<file path="src/rtl/counter_updown_mod.sv">
// -----------------------------------------------------------------------------
// counter_updown_mod
//
// Purpose:
//   Parametrised modulo-(limit+1) up/down counter with count enable,
//   synchronous load, wrap/saturate mode and cascade outputs. Stages chain
//   by feeding one stage's tc into the next stage's en, which makes the
//   block usable for timers, clock dividers and BCD digit chains.
//
// Parameters:
//   WIDTH     counter, limit and load_val width in bits (>= 2)
//
// Ports:
//   clk       in   1      rising-edge clock
//   rst       in   1      synchronous, active-high reset
//   en        in   1      count enable / cascade carry-in
//   up        in   1      1 = count up, 0 = count down
//   mode      in   1      0 = wrap, 1 = saturate
//   load      in   1      synchronous load of load_val (beats en)
//   load_val  in   WIDTH  value to load (not clipped to limit)
//   limit     in   WIDTH  terminal value; count range 0..limit
//   count     out  WIDTH  registered count
//   co        out  1      registered one-cycle wrap pulse (carry/borrow)
//   tc        out  1      combinational en & at_term, for cascading
//   sat       out  1      registered, high while held at a saturated terminal
// -----------------------------------------------------------------------------
module counter_updown_mod #(
    parameter int WIDTH = 8
) (
    input  logic             clk,
    input  logic             rst,
    input  logic             en,
    input  logic             up,
    input  logic             mode,
    input  logic             load,
    input  logic [WIDTH-1:0] load_val,
    input  logic [WIDTH-1:0] limit,
    output logic [WIDTH-1:0] count,
    output logic             co,
    output logic             tc,
    output logic             sat
);

    localparam logic [WIDTH-1:0] ZERO = {WIDTH{1'b0}};
    localparam logic [WIDTH-1:0] ONE  = {{(WIDTH-1){1'b0}}, 1'b1};

    logic [WIDTH-1:0] r_count;
    logic             r_co;
    logic             r_sat;

    logic             w_at_term;
    logic [WIDTH-1:0] w_count_nxt;
    logic             w_co_nxt;
    logic             w_sat_nxt;

    // Terminal detection: counting up, any value at or above limit is terminal
    // so an out-of-range loaded value wraps/saturates on the next step.
    always_comb begin
        w_at_term = 1'b0;
        if (up) begin
            w_at_term = (r_count >= limit);
        end else begin
            w_at_term = (r_count == ZERO);
        end
    end

    // Next-state selection; load beats en, and co is a pulse so it defaults low.
    always_comb begin
        w_count_nxt = r_count;
        w_co_nxt    = 1'b0;
        w_sat_nxt   = r_sat;
        if (load) begin
            w_count_nxt = load_val;
            w_sat_nxt   = 1'b0;
        end else if (en) begin
            if (up) begin
                if (r_count < limit) begin
                    // +1 only when below limit, so it can never overflow.
                    w_count_nxt = r_count + ONE;
                    w_sat_nxt   = 1'b0;
                end else if (!mode) begin
                    w_count_nxt = ZERO;
                    w_co_nxt    = 1'b1;
                    w_sat_nxt   = 1'b0;
                end else begin
                    w_count_nxt = limit;
                    w_sat_nxt   = 1'b1;
                end
            end else begin
                if (r_count > limit) begin
                    // Out-of-range value counting down snaps back to limit.
                    w_count_nxt = limit;
                    w_sat_nxt   = 1'b0;
                end else if (r_count != ZERO) begin
                    w_count_nxt = r_count - ONE;
                    w_sat_nxt   = 1'b0;
                end else if (!mode) begin
                    w_count_nxt = limit;
                    w_co_nxt    = 1'b1;
                    w_sat_nxt   = 1'b0;
                end else begin
                    w_count_nxt = ZERO;
                    w_sat_nxt   = 1'b1;
                end
            end
        end else begin
            w_count_nxt = r_count;
            w_sat_nxt   = r_sat;
        end
    end

    // State registers with synchronous reset; reset also drops a pending co.
    always_ff @(posedge clk) begin
        if (rst) begin
            r_count <= ZERO;
            r_co    <= 1'b0;
            r_sat   <= 1'b0;
        end else begin
            r_count <= w_count_nxt;
            r_co    <= w_co_nxt;
            r_sat   <= w_sat_nxt;
        end
    end

    assign count = r_count;
    assign co    = r_co;
    assign sat   = r_sat;
    // Zero-latency carry-out so the next stage is enabled in the same cycle.
    assign tc    = en & w_at_term;

endmodule

</file>
<file path="config.mk">
export PLATFORM = ihp-sg13g2
export DESIGN_NAME = counter_updown_mod
export DESIGN_NICKNAME = d
export VERILOG_FILES = /design/src/rtl/counter_updown_mod.sv
export SDC_FILE = /design/constraint.sdc
export NUM_CORES = 1
export LEC_CHECK = 0
export BUFFER_PORTS_ARGS = -buffer_cell sg13g2_buf_2
export CORE_AREA = 18 18 86 89
export CTS_CLUSTER_SIZE = 4
export DETAILED_ROUTE_END_ITERATION = 16
export DIE_AREA = 0 0 104 107
export PLACE_DENSITY = 0.86
export SETUP_SLACK_MARGIN = 0.4
export SLEW_MARGIN = 20
export SYNTH_ARGS = -nofsm -noshare
export SYNTH_HDL_FRONTEND = slang
export SYNTH_SLANG_ARGS = --single-unit
</file>
<file path="constraint.sdc">
create_clock -name clk -period 1.6 [get_ports clk]
set_clock_uncertainty 0.1 [all_clocks]
set_input_delay 0.08 -clock clk [delete_from_list [all_inputs] [get_ports clk]]
set_output_delay 0.08 -clock clk [all_outputs]
set_load 0.05 [all_outputs]
</file>
==> summary.md, run 1 <==
| Metric | Value |
|---|---|
| Share of the yosys chip area belonging to registers | `21.8%` |
| WS Path Type | `reg2out` |
| Reg2Reg Launch Point | `count[4]$_SDFFE_PP0P_` |
| Max Cap Viol | `0` |
| CTS Sinks | `10` |
| Worst endpoint required time | `1.42 ns` |
| Clock root buffer | `buf_2` |
| Most frequent CP cell | `a221oi_1` |
| Worst Hold Depth | `3` |
| Routing usage on Metal3 | `10.9%` |
| Most used routing layer | `Metal2` |
| 1st-iter DRT viols | `112` |
| Fraction of layout cells with a size suffix above 1 | `24.2%` |
| Clock slew at reported path FFs | `0.08 ns` |
| CTS tree | `done` |
| DR DRC count | `0` |
| Core ar. | `0.00460 sq mm` |
| CP max FO | `3` |
| Post-Synthesis Cells | `172` |
| Final Setup Violations | `0` |
| Worst Tran Pin Value | `0.200 ns` |
| Max incr delay on CP | `0.22 ns` |
| R2R setup slack | `0.12 ns` |
| GP Congestion | `0.510` |
| Worst r2r path cells | `9` |
| HP Class | `in2reg` |
| Floorplan row count | `18` |
| HP Start | `load_val[4]` |
| PortBufs | `32` |
| Final period utilization | `94.4%` |
| Dpl hpwl | `4.13 mm` |
| First-pass GRT wire length | `9.14 mm` |
| Largest family of logic cells by synthesized area | `compound AO/OA/AOI/OAI gates` |
| Simple-Gate Fraction of Synth Area | `27.2%` |
| Fmax | `0.662 GHz` |
| Pins over their fanout limit | `0` |
| Critical path, cell by cell | `nor2b_2 > a221oi_1 > o21ai_1 > a221oi_1 > buf_2 > buf_1 > nor3_2 > buf_8` |
| Area grow syn2layout | `27.2%` |
| Slowest CP cell | `dfrbpq_2` |
| Mapped Area | `0.00224 sq mm` |
| Avg Vias per Cell | `5.92` |
| Pins Over Slew Limit | `0` |
| Metal4 usage | `0.366%` |
| Xor/xnor cell area share of the yosys netlist | `6.47%` |
| VDD IR max | `0.00420 V` |
| Setup crit end kind | `output port` |
| Synth cell types | `29` |
| Antenna violation net count after detailed routing | `0` |
| # diodes | `0` |
| Die area | `0.0111 sq mm` |
| Routed WL | `5.76 mm` |
| Num CTS Buffers | `3` |
| Min Tclk post-route | `1.51 ns` |
| Ys Warns | `1` |
| Worst EP arrival | `1.33 ns` |
| Chip Height | `107 microns` |
| Hold slack final | `0.00475 ns` |
| Metal2 Resource Use GR | `20.3%` |
| Max_slew headroom | `92.0%` |
| Final Cell Area | `0.00285 sq mm` |
| Vias in the first global route | `1,534` |
| Via count | `1,491` |
| Run status | `completed` |
| Pre-antenna DRT Iters | `4` |
| Pwr dens | `279 mW/mm^2` |
| Antenna violations before repair | `0` |
| Unrepaired setup endpoints after global routing | `yes` |
| Mean post-synth cell area | `13.0 sq um` |
| Max Root-Sink Buffers | `2` |
| Die W | `104 microns` |
| Largest net degree at the start of global routing | `9` |
| Worst-Skew Late Latency | `0.18 ns` |
| GRT overflow | `0` |
| Hold Path End | `count[4]$_SDFFE_PP0P_` |
| Startpoint Class | `register` |
| Flops & latches, synth | `10` |
| Placed Area | `0.00247 sq mm` |
| Leakage power total | `123 nW` |
| TAP cells | `0` |
| Post-synthesis mux area share | `0%` |
| Overall routing resource usage | `7.51%` |
| Average wire per standard cell | `22.9 microns` |
| Reg2reg end | `co$_SDFF_PP0_` |
| Initial Util | `48.7%` |
| Area fraction in compound gates after synthesis | `28.1%` |
| I/O pins | `33` |
| Fin. Hold Viols | `0` |
| Htree depth | `1` |
| Total Nets Final | `275` |
layout make-up:
class	count	area, sq um
sequential	10	504
timing repair buffer	80	737
clock buffer	4	34.5
multi-input combinational	134	1430
inverter	14	78.0
tie	10	72.6
fill	261	1750
metal layers:
layer | wire length [microns] | vias up
Metal2 | 2930 | 647
Metal4 | 383 | 0
Metal3 | 2450 | 70
Metal5 | 0 | -
Metal1 | - | 774
critical path, delay by kind of cell, from the launching register on:
kind	cells	cell delay, ns
AO/OA/AOI/OAI	3	0.33
buffers and inverters	3	0.32
flip-flops	1	0.22
AND/OR/NAND/NOR	2	0.28
report_power, final:
part / switching, mW / internal [mW]
clock network: 0.0696 / 0.0447
logic: 0.180 / 0.130
registers: 0.0126 / 0.360
cells in the mapped netlist:
cell,n,area share [%]
nor2_2,1,0.49
nand2b_1,12,4.9
and2_1,3,1.2
nor2_1,5,1.6
a21o_1,5,2.8
inv_1,13,3.2
a22oi_1,4,1.9
nand2_1,19,6.1
dfrbpq_1,10,22
nand3b_1,1,0.57
or2_1,2,0.81
nand3_1,7,2.8
nor3_1,5,2.0
a21oi_1,4,1.6
xor2_1,1,0.65
nor4_2,1,0.97
xnor2_1,9,5.8
tiehi,1,0.32
nor4_1,2,0.97
o21ai_1,25,10
or3_1,1,0.57
buf_8,7,7.4
nand4_1,3,1.5
inv_2,1,0.32
nand2b_2,1,0.65
a221oi_1,18,12
buf_16,1,2.0
buf_4,5,3.2
nor2b_1,5,2.0
worst max path at each step:
stage | end | cells past startpoint | startpoint
finish | tc | 8 | count[4]$_SDFFE_PP0P_
global route | tc | 8 | count[4]$_SDFFE_PP0P_
CTS | tc | 8 | count[4]$_SDFFE_PP0P_
global placement | count[2]$_SDFFE_PP0P_ | 7 | count[4]$_SDFFE_PP0P_
detailed placement | count[2]$_SDFFE_PP0P_ | 7 | count[4]$_SDFFE_PP0P_
floorplan | co$_SDFF_PP0_ | 7 | count[1]$_SDFFE_PP0P_
repair_timing:
action	4_1_cts	5_1_grt
pin swaps	15	14
hold endpoints to repair	8	0
setup endpoints to repair	11	11
hold buffers	8	0
setup buffers	20	2
gates resized for setup	8	2
per-stage QoR:
step / setup slack [ns] / TNS (ns) / total power [mW] / std cells / util, %
2_1_floorplan: -0.0750 / -0.143 / 0.597 / 181 / -
3_3_place_gp: 0.00327 / 0 / 0.639 / 218 / 53.7
3_5_place_dp: -0.0253 / -0.0747 / 0.642 / 218 / 53.7
4_1_cts: 0.135 / 0 / 0.787 / 250 / 61.5
5_1_grt: 0.0123 / 0 / 0.836 / 252 / 62.0
6_report: 0.0897 / 0 / 0.797 / 252 / 62.0
kinds of logic after synthesis:
family / Yosys count
and+or+nand+nor: 68
AOI/OAI and AO/OA: 56
buffers and inverters: 27
xor gates and xnor gates: 10
DFF: 10
other: 1
sequential cells by signal (all words and copies together), names as in the netlist:
register  count
co            1
count         8
sat           1
cells in the final DEF, fill, tap and decap left out, types with 5 or more instances in the layout:
cell           instances
nand2_1               18
nand3_1                7
o21ai_1               25
a221oi_1              18
xnor2_1                9
dlygate4sd3_1          8
tiehi                 10
buf_2                 40
a21o_1                 5
dfrbpq_2               8
inv_1                 13
buf_1                 35
nand2b_1              12
Power figures use the tool's default switching activity.
==> run 2: changes to the inputs <==
--- a/config.mk
+++ b/config.mk
@@ -5,11 +5,12 @@
 export SDC_FILE = /design/constraint.sdc
 export NUM_CORES = 1
 export LEC_CHECK = 0
+export ABC_AREA = 1
 export BUFFER_PORTS_ARGS = -buffer_cell sg13g2_buf_2
-export CORE_AREA = 18 18 86 89
+export CORE_AREA = 18 18 85 88
 export CTS_CLUSTER_SIZE = 4
 export DETAILED_ROUTE_END_ITERATION = 16
-export DIE_AREA = 0 0 104 107
+export DIE_AREA = 0 0 103 106
 export PLACE_DENSITY = 0.86
 export SETUP_SLACK_MARGIN = 0.4
 export SLEW_MARGIN = 20
==> run 2 against run 1 <==
Sequential power about the same. Sequential share of layout area decreased by 0.47 points. Clock power decreased by 16%. Combinational power increased by 9.7%. Highest routed layer is now Metal5. Critical path type is now reg2reg.
==> summary.md, run 2 <==
| Metric | Value |
|---|---|
| Largest net degree at the start of global routing | `9` |
| Mean post-synth cell area | `10.9 sq um` |
| 1st-iter DRT viols | `121` |
| Routed WL | `5.63 mm` |
| Fmax | `0.656 GHz` |
| Chip Height | `106 microns` |
| TAP cells | `0` |
| Startpoint Class | `register` |
| Vias in the first global route | `1,446` |
| GP Congestion | `0.492` |
| Place WS | `0.177 ns` |
| WS Path Type | `reg2reg` |
| Pwr dens | `277 mW/mm^2` |
| HP Start | `load` |
| Tot Pwr | `0.811 mW` |
| Final period utilization | `95.3%` |
| Average wire per standard cell | `20.3 microns` |
| Yosys top cell by area | `dfrbpq_1` |
| Htree depth | `1` |
| Reg2Reg Launch Point | `count[0]$_SDFFE_PP0P_` |
| CTS tree | `done` |
| Die area | `0.0109 sq mm` |
| Worst-Skew Late Latency | `0.16 ns` |
| Fin. Hold Viols | `0` |
| Max reg flops | `8` |
| CP max FO | `8` |
| Post-Synthesis Cells | `199` |
| Post-synth top area share | `22.7%` |
| Slowest CP cell | `dfrbpq_2` |
| Antenna violation net count after detailed routing | `0` |
| Design internal power | `0.534 mW` |
| Floorplan row count | `18` |
| Avg Vias per Cell | `5.59` |
| Dpl hpwl | `3.96 mm` |
| Min Tclk post-route | `1.53 ns` |
| GRT overflow | `0` |
| Mapped Area | `0.00216 sq mm` |
| Sw Share | `34.1%` |
| Worst Tran Pin Value | `0.290 ns` |
| VDD IR max | `0.00700 V` |
| Fraction of layout cells with a size suffix above 1 | `32.7%` |
| Core ar. | `0.00454 sq mm` |
| Most common cell after layout, fill and taps aside | `buf_2` |
| Overall routing resource usage | `6.86%` |
| Die W | `103 microns` |
| Origin of the worst setup path | `count[0]$_SDFFE_PP0P_` |
| Top_reg_cell synth | `dfrbpq_1` |
| Critical path, cell by cell | `nor2_2 > nand3_1 > nor2_2 > nand2_2 > nor3_2 > buf_2 > a21oi_2 > nand2_2 > nand3_1 > nand2_2 > nand2b_2 > a21oi_2` |
| Max_slew headroom | `88.4%` |
| Worst endpoint required time | `1.54 ns` |
| Flops & latches, synth | `10` |
| PortBufs | `32` |
| Max incr delay on CP | `0.22 ns` |
| Share of the yosys chip area belonging to registers | `22.7%` |
| Worst Slack Setup Final | `0.0745 ns` |
| Clock network power share | `11.8%` |
| First-pass GRT wire length | `8.50 mm` |
| Most frequent CP cell | `nand2_2` |
| I/O pins | `33` |
| Placed Area | `0.00252 sq mm` |
| Area grow syn2layout | `35.7%` |
| # diodes | `0` |
| Max Root-Sink Buffers | `2` |
| Clock root buffer | `buf_2` |
| Total Nets Final | `302` |
| Final Setup Violations | `0` |
| Commonest cells post-synth | `nand2_1 (42), inv_1 (24), nor2_1 (23), a21oi_1 (15), nand3_1 (14)` |
| Max Cap Viol | `0` |
| Leakage power total | `120 nW` |
| HP Class | `in2reg` |
| Psw | `0.276 mW` |
| Setup TNS | `0 ns` |
| Via count | `1,554` |
| Run status | `completed` |
| Area contributors post-synth | `dfrbpq_1 (23%), nand2_1 (14%), nor2_1 (7.7%)` |
| DR DRC count | `0` |
| Final Cell Area | `0.00293 sq mm` |
| Pins over their fanout limit | `0` |
| Worst EP arrival | `1.47 ns` |
| Num CTS Buffers | `3` |
| Initial Util | `47.6%` |
| WP buf/inv | `1` |
| Ys Warns | `1` |
| Commonest cells after routing, fill and taps aside | `buf_2 (37), nand2_1 (35), buf_1 (33)` |
| Antenna violations before repair | `0` |
| CTS Sinks | `10` |
| Flop pwr share | `46.3%` |
| Logic gate share of total power | `42.0%` |
| Pins Over Slew Limit | `0` |
| Pre-antenna DRT Iters | `4` |
| Core Util, Final | `64.6%` |
| Clock slew at reported path FFs | `0.07 ns` |
| Setup crit end kind | `register` |
| Count leader, synth | `nand2_1` |
| CP delay by family, top | `simple AND/OR/NAND/NOR gates` |
| Unrepaired setup endpoints after global routing | `yes` |
| Synth cell types | `24` |
-- run 2: cell count changes after synthesis, sizes merged, moves of 7 or more --
cell / before / now
a221oi: 18 / 0
a21oi: 4 / 19
inv: 14 / 25
nor2b: 5 / 12
nand3: 7 / 14
buf: 13 / 4
nor2: 6 / 26
nand2b: 13 / 6
nand2: 19 / 47
o21ai: 25 / 9
-- run 2: power groups by stage --
stage	clock, mW	sequential (mW)	combinational (mW)
floorplan	0	0.408	0.171
global placement	0	0.386	0.261
detailed placement	0	0.387	0.262
CTS	0.0942	0.375	0.309
global route	0.103	0.376	0.368
finish	0.0953	0.375	0.340
-- run 2: final cells by class --
type                            instances  area [sq um]
Tie cell                               10          72.6
Fill cell                             241          1610
Multi-Input combinational cell        159          1560
Inverter                               25           149
Clock buffer                            3          27.2
Sequential cell                        10           504
Timing Repair Buffer                   71           619
-- run 2: cells by family after synthesis --
group                     Yosys count  share of synthesized area (%)
and+or+nand+nor                   115                           45.3
AOI/OAI and AO/OA                  33                           15.4
buffers and inverters              29                           8.90
xor gates and xnor gates           11                           7.39
DFF                                10                           22.7
other                               1                          0.336
-- run 2: worst reg2reg max path: cells and delay by family, from the launching register on --
kind	cells	stage delay [ns]
simple gates	9	0.89
compound gates	2	0.11
buf+inv	1	0.11
flops	1	0.22
-- run 2: timing repair --
action                     in CTS  in global routing
setup buffers                  25                  7
setup endpoints to repair      11                 11
pin swaps                      19                 20
hold endpoints to repair        2                  0
resized for setup              20                  8
hold buffers                    2                  0
-- run 2: worst paths after layout --
| check | end | slack (ns) | cells after the start |
|---|---|---|---|
| setup reg to reg | count[6]$_SDFFE_PP0P_ | 0.07 | 12 |
| setup / recovery | count[6]$_SDFFE_PP0P_ | 0.07 | 12 |
| hold / removal | co$_SDFF_PP0_ | 0.01 | 2 |
| hold reg to reg | sat$_SDFFE_PP0P_ | 0.27 | 2 |
-- run 2: through the flow --
stage	cells	hold slack, ns
final	278	0.0147
after global routing	278	0.0130
after CTS	271	0.0105
after detailed placement	241	0.163
after global placement	241	0.158
after floorplan	208	0.0961
-- run 2: metal layers --
metal / global-route usage, % / wire, microns / vias up
Metal2: 19.3 / 2980 / 672
Metal5: 0 / 15 / -
Metal3: 9.56 / 2170 / 86
Metal1: - / - / 794
Metal4: 0.187 / 467 / 2
==> run 3: changes to the inputs <==
--- a/config.mk
+++ b/config.mk
@@ -7,13 +7,12 @@
 export LEC_CHECK = 0
 export ABC_AREA = 1
 export BUFFER_PORTS_ARGS = -buffer_cell sg13g2_buf_2
-export CORE_AREA = 18 18 85 88
+export CORE_AREA = 18 18 89 92
 export CTS_CLUSTER_SIZE = 4
 export DETAILED_ROUTE_END_ITERATION = 16
-export DIE_AREA = 0 0 103 106
-export PLACE_DENSITY = 0.86
+export DIE_AREA = 0 0 107 110
+export PLACE_DENSITY = 0.79
 export SETUP_SLACK_MARGIN = 0.4
-export SLEW_MARGIN = 20
 export SYNTH_ARGS = -nofsm -noshare
 export SYNTH_HDL_FRONTEND = slang
 export SYNTH_SLANG_ARGS = --single-unit
==> run 3 against run 2 <==
Fmax grew 0.58%. Clock power grew 33%. Utilization shrank 2.3 points. Worst setup slack gained 0.0087 ns. Power grew 10%. Worst hold slack gained 0.024 ns. Combinational power grew 15%. Critical endpoint is now count[1]$_SDFFE_PP0P_.
==> summary.md, run 3 (same netlist as run 2, synthesis figures left out) <==
| Metric | Value |
|---|---|
| Antenna violations before repair | `0` |
| CTS tree | `done` |
| # diodes | `0` |
| Floorplan row count | `19` |
| Htree depth | `1` |
| DR DRC count | `0` |
| Worst endpoint required time | `1.55 ns` |
| HP Class | `in2reg` |
| Min Tclk post-route | `1.52 ns` |
| Worst Tran Pin Value | `0.322 ns` |
| Hold Path End | `count[5]$_SDFFE_PP0P_` |
| Worst r2r path cells | `16` |
| Clock root buffer | `buf_4` |
| TAP cells | `0` |
| Reg2Reg Launch Point | `count[1]$_SDFFE_PP0P_` |
| Dpl hpwl | `4.06 mm` |
| First-pass GRT wire length | `9.64 mm` |
| Worst Hold Depth | `3` |
| Pre-antenna DRT Iters | `4` |
| Setup crit end kind | `register` |
| I/O pins | `33` |
| Reg2reg end | `count[1]$_SDFFE_PP0P_` |
| 1st-iter DRT viols | `133` |
| WP buf/inv | `14` |
| PortBufs | `32` |
| Total Nets Final | `319` |
| Setup TNS | `0 ns` |
| CP max FO | `6` |
| Largest net degree at the start of global routing | `9` |
| Fin. Hold Viols | `0` |
| Most common cell after layout, fill and taps aside | `buf_1` |
| Chip Height | `110 microns` |
| CTS Sinks | `10` |
| Sw Share | `33.8%` |
| Area grow syn2layout | `46.1%` |
| Final Setup Violations | `0` |
| Startpoint Class | `register` |
| GP Congestion | `0.486` |
| Worst-Skew Late Latency | `0.17 ns` |
| Slowest CP cell | `dfrbpq_2` |
| Clock network power share | `14.2%` |
| Pwr dens | `283 mW/mm^2` |
| Tot Pwr | `0.895 mW` |
| Flop pwr share | `42.2%` |
| GRT overflow | `0` |
| Num CTS Buffers | `3` |
| Average wire per standard cell | `23.1 microns` |
| Hold slack final | `0.0385 ns` |
| Fmax | `0.659 GHz` |
| Max_slew headroom | `87.2%` |
| WS Path Type | `reg2reg` |
| Vias in the first global route | `1,542` |
| Leakage power total | `143 nW` |
| Pins over their fanout limit | `0` |
| Avg Vias per Cell | `5.71` |
| HP Start | `limit[5]` |
| Placed Cells | `241` |
| Unrepaired setup endpoints after global routing | `yes` |
| R2R setup slack | `0.08 ns` |
| Worst EP arrival | `1.46 ns` |
| Max reg flops | `8` |
| Design internal power | `0.593 mW` |
| Logic gate share of total power | `43.6%` |
| Pins Over Slew Limit | `0` |
| Die W | `107 microns` |
| CP delay by family, top | `buffers and inverters` |
| Via count | `1,685` |
| Die area | `0.0118 sq mm` |
| Max incr delay on CP | `0.22 ns` |
| Routed WL | `6.82 mm` |
| Core ar. | `0.00507 sq mm` |
| Initial Util | `42.6%` |
| Antenna violation net count after detailed routing | `0` |
| Run status | `completed` |
| Critical path, cell by cell | `buf_1 > buf_1 > buf_1 > buf_1 > buf_1 > buf_1 > buf_1 > buf_1 > buf_1 > buf_1 > buf_1 > buf_1 > buf_1 > buf_1 > o21ai_1 > a21oi_1` |
| Max Root-Sink Buffers | `2` |
| Non-filler cells in the finished layout | `295` |
| Max Cap Viol | `0` |
| Clock slew at reported path FFs | `0.04 ns` |
| VDD IR max | `0.00419 V` |
| Fraction of layout cells with a size suffix above 1 | `36.6%` |
| Most frequent CP cell | `buf_1` |
| Overall routing resource usage | `7.37%` |
| Final period utilization | `94.8%` |
| Commonest cells after routing, fill and taps aside | `buf_1 (46), buf_2 (37), nand2_1 (28)` |
| Psw | `0.302 mW` |
-- run 3: changes by cell type in the layout (fill, tap and decap cells not counted), sizes merged --
cell         delta
buf            +18
dlygate4sd3     -1
-- run 3: through the flow --
stage,setup WS (ns),utilization [%],instance area [sq um]
2_1_floorplan,0.0395,-,2260
3_3_place_gp,0.160,49.8,2520
3_5_place_dp,0.138,49.8,2520
4_1_cts,0.210,58.0,2940
5_1_grt,-0.0358,62.3,3160
6_report,0.0832,62.3,3160
-- run 3: routing by layer --
layer	vias up	wire length, microns	global-route usage (%)
Metal4	0	864	0.399
Metal5	-	0	0
Metal2	740	3470	20.6
Metal3	120	2490	9.60
Metal1	825	-	-
-- run 3: layout make-up --
type / count / area (sq um)
Fill cell: 256 / 1910
Multi-Input combinational cell: 159 / 1600
Timing Repair Buffer: 88 / 780
Sequential cell: 10 / 504
Inverter: 25 / 152
Tie cell: 10 / 72.6
Clock buffer: 3 / 43.5
-- run 3: power by group through the flow --
stage	Sequential (mW)	Combinational, mW	Clock, mW
2_1_floorplan	0.408	0.171	0
3_3_place_gp	0.387	0.261	0
3_5_place_dp	0.387	0.263	0
4_1_cts	0.376	0.329	0.125
5_1_grt	0.379	0.421	0.140
6_report	0.378	0.390	0.127
-- run 3: what timing repair did --
item	in CTS	in global routing
endpoints found under the setup margin	11	11
hold buffers	1	0
pin swaps	15	16
cloned	0	0
hold endpoints to repair	2	0
setup buffers	32	18
resized for setup	21	21
-- run 3: worst max-delay path by stage --
stage / from / to / slack [ns] / depth (start not counted)
floorplan: count[2]$_SDFFE_PP0P_ / sat$_SDFFE_PP0P_ / 0.04 / 12
global placement: count[4]$_SDFFE_PP0P_ / count[4]$_SDFFE_PP0P_ / 0.16 / 12
detailed placement: count[4]$_SDFFE_PP0P_ / count[4]$_SDFFE_PP0P_ / 0.14 / 12
CTS: count[0]$_SDFFE_PP0P_ / count[7]$_SDFFE_PP0P_ / 0.21 / 12
global route: count[1]$_SDFFE_PP0P_ / count[6]$_SDFFE_PP0P_ / -0.04 / 13
finish: count[1]$_SDFFE_PP0P_ / count[1]$_SDFFE_PP0P_ / 0.08 / 16
-- run 3: worst register-to-register path, stage delays in order (launching register included) --
cell      delay (ns)
dfrbpq_2        0.22
buf_1           0.09
buf_1           0.07
buf_1           0.06
buf_1           0.07
buf_1           0.07
buf_1           0.06
buf_1           0.06
buf_1           0.07
buf_1           0.06
buf_1           0.06
buf_1           0.06
buf_1           0.06
buf_1           0.06
buf_1           0.07
o21ai_1         0.06
a21oi_1         0.07
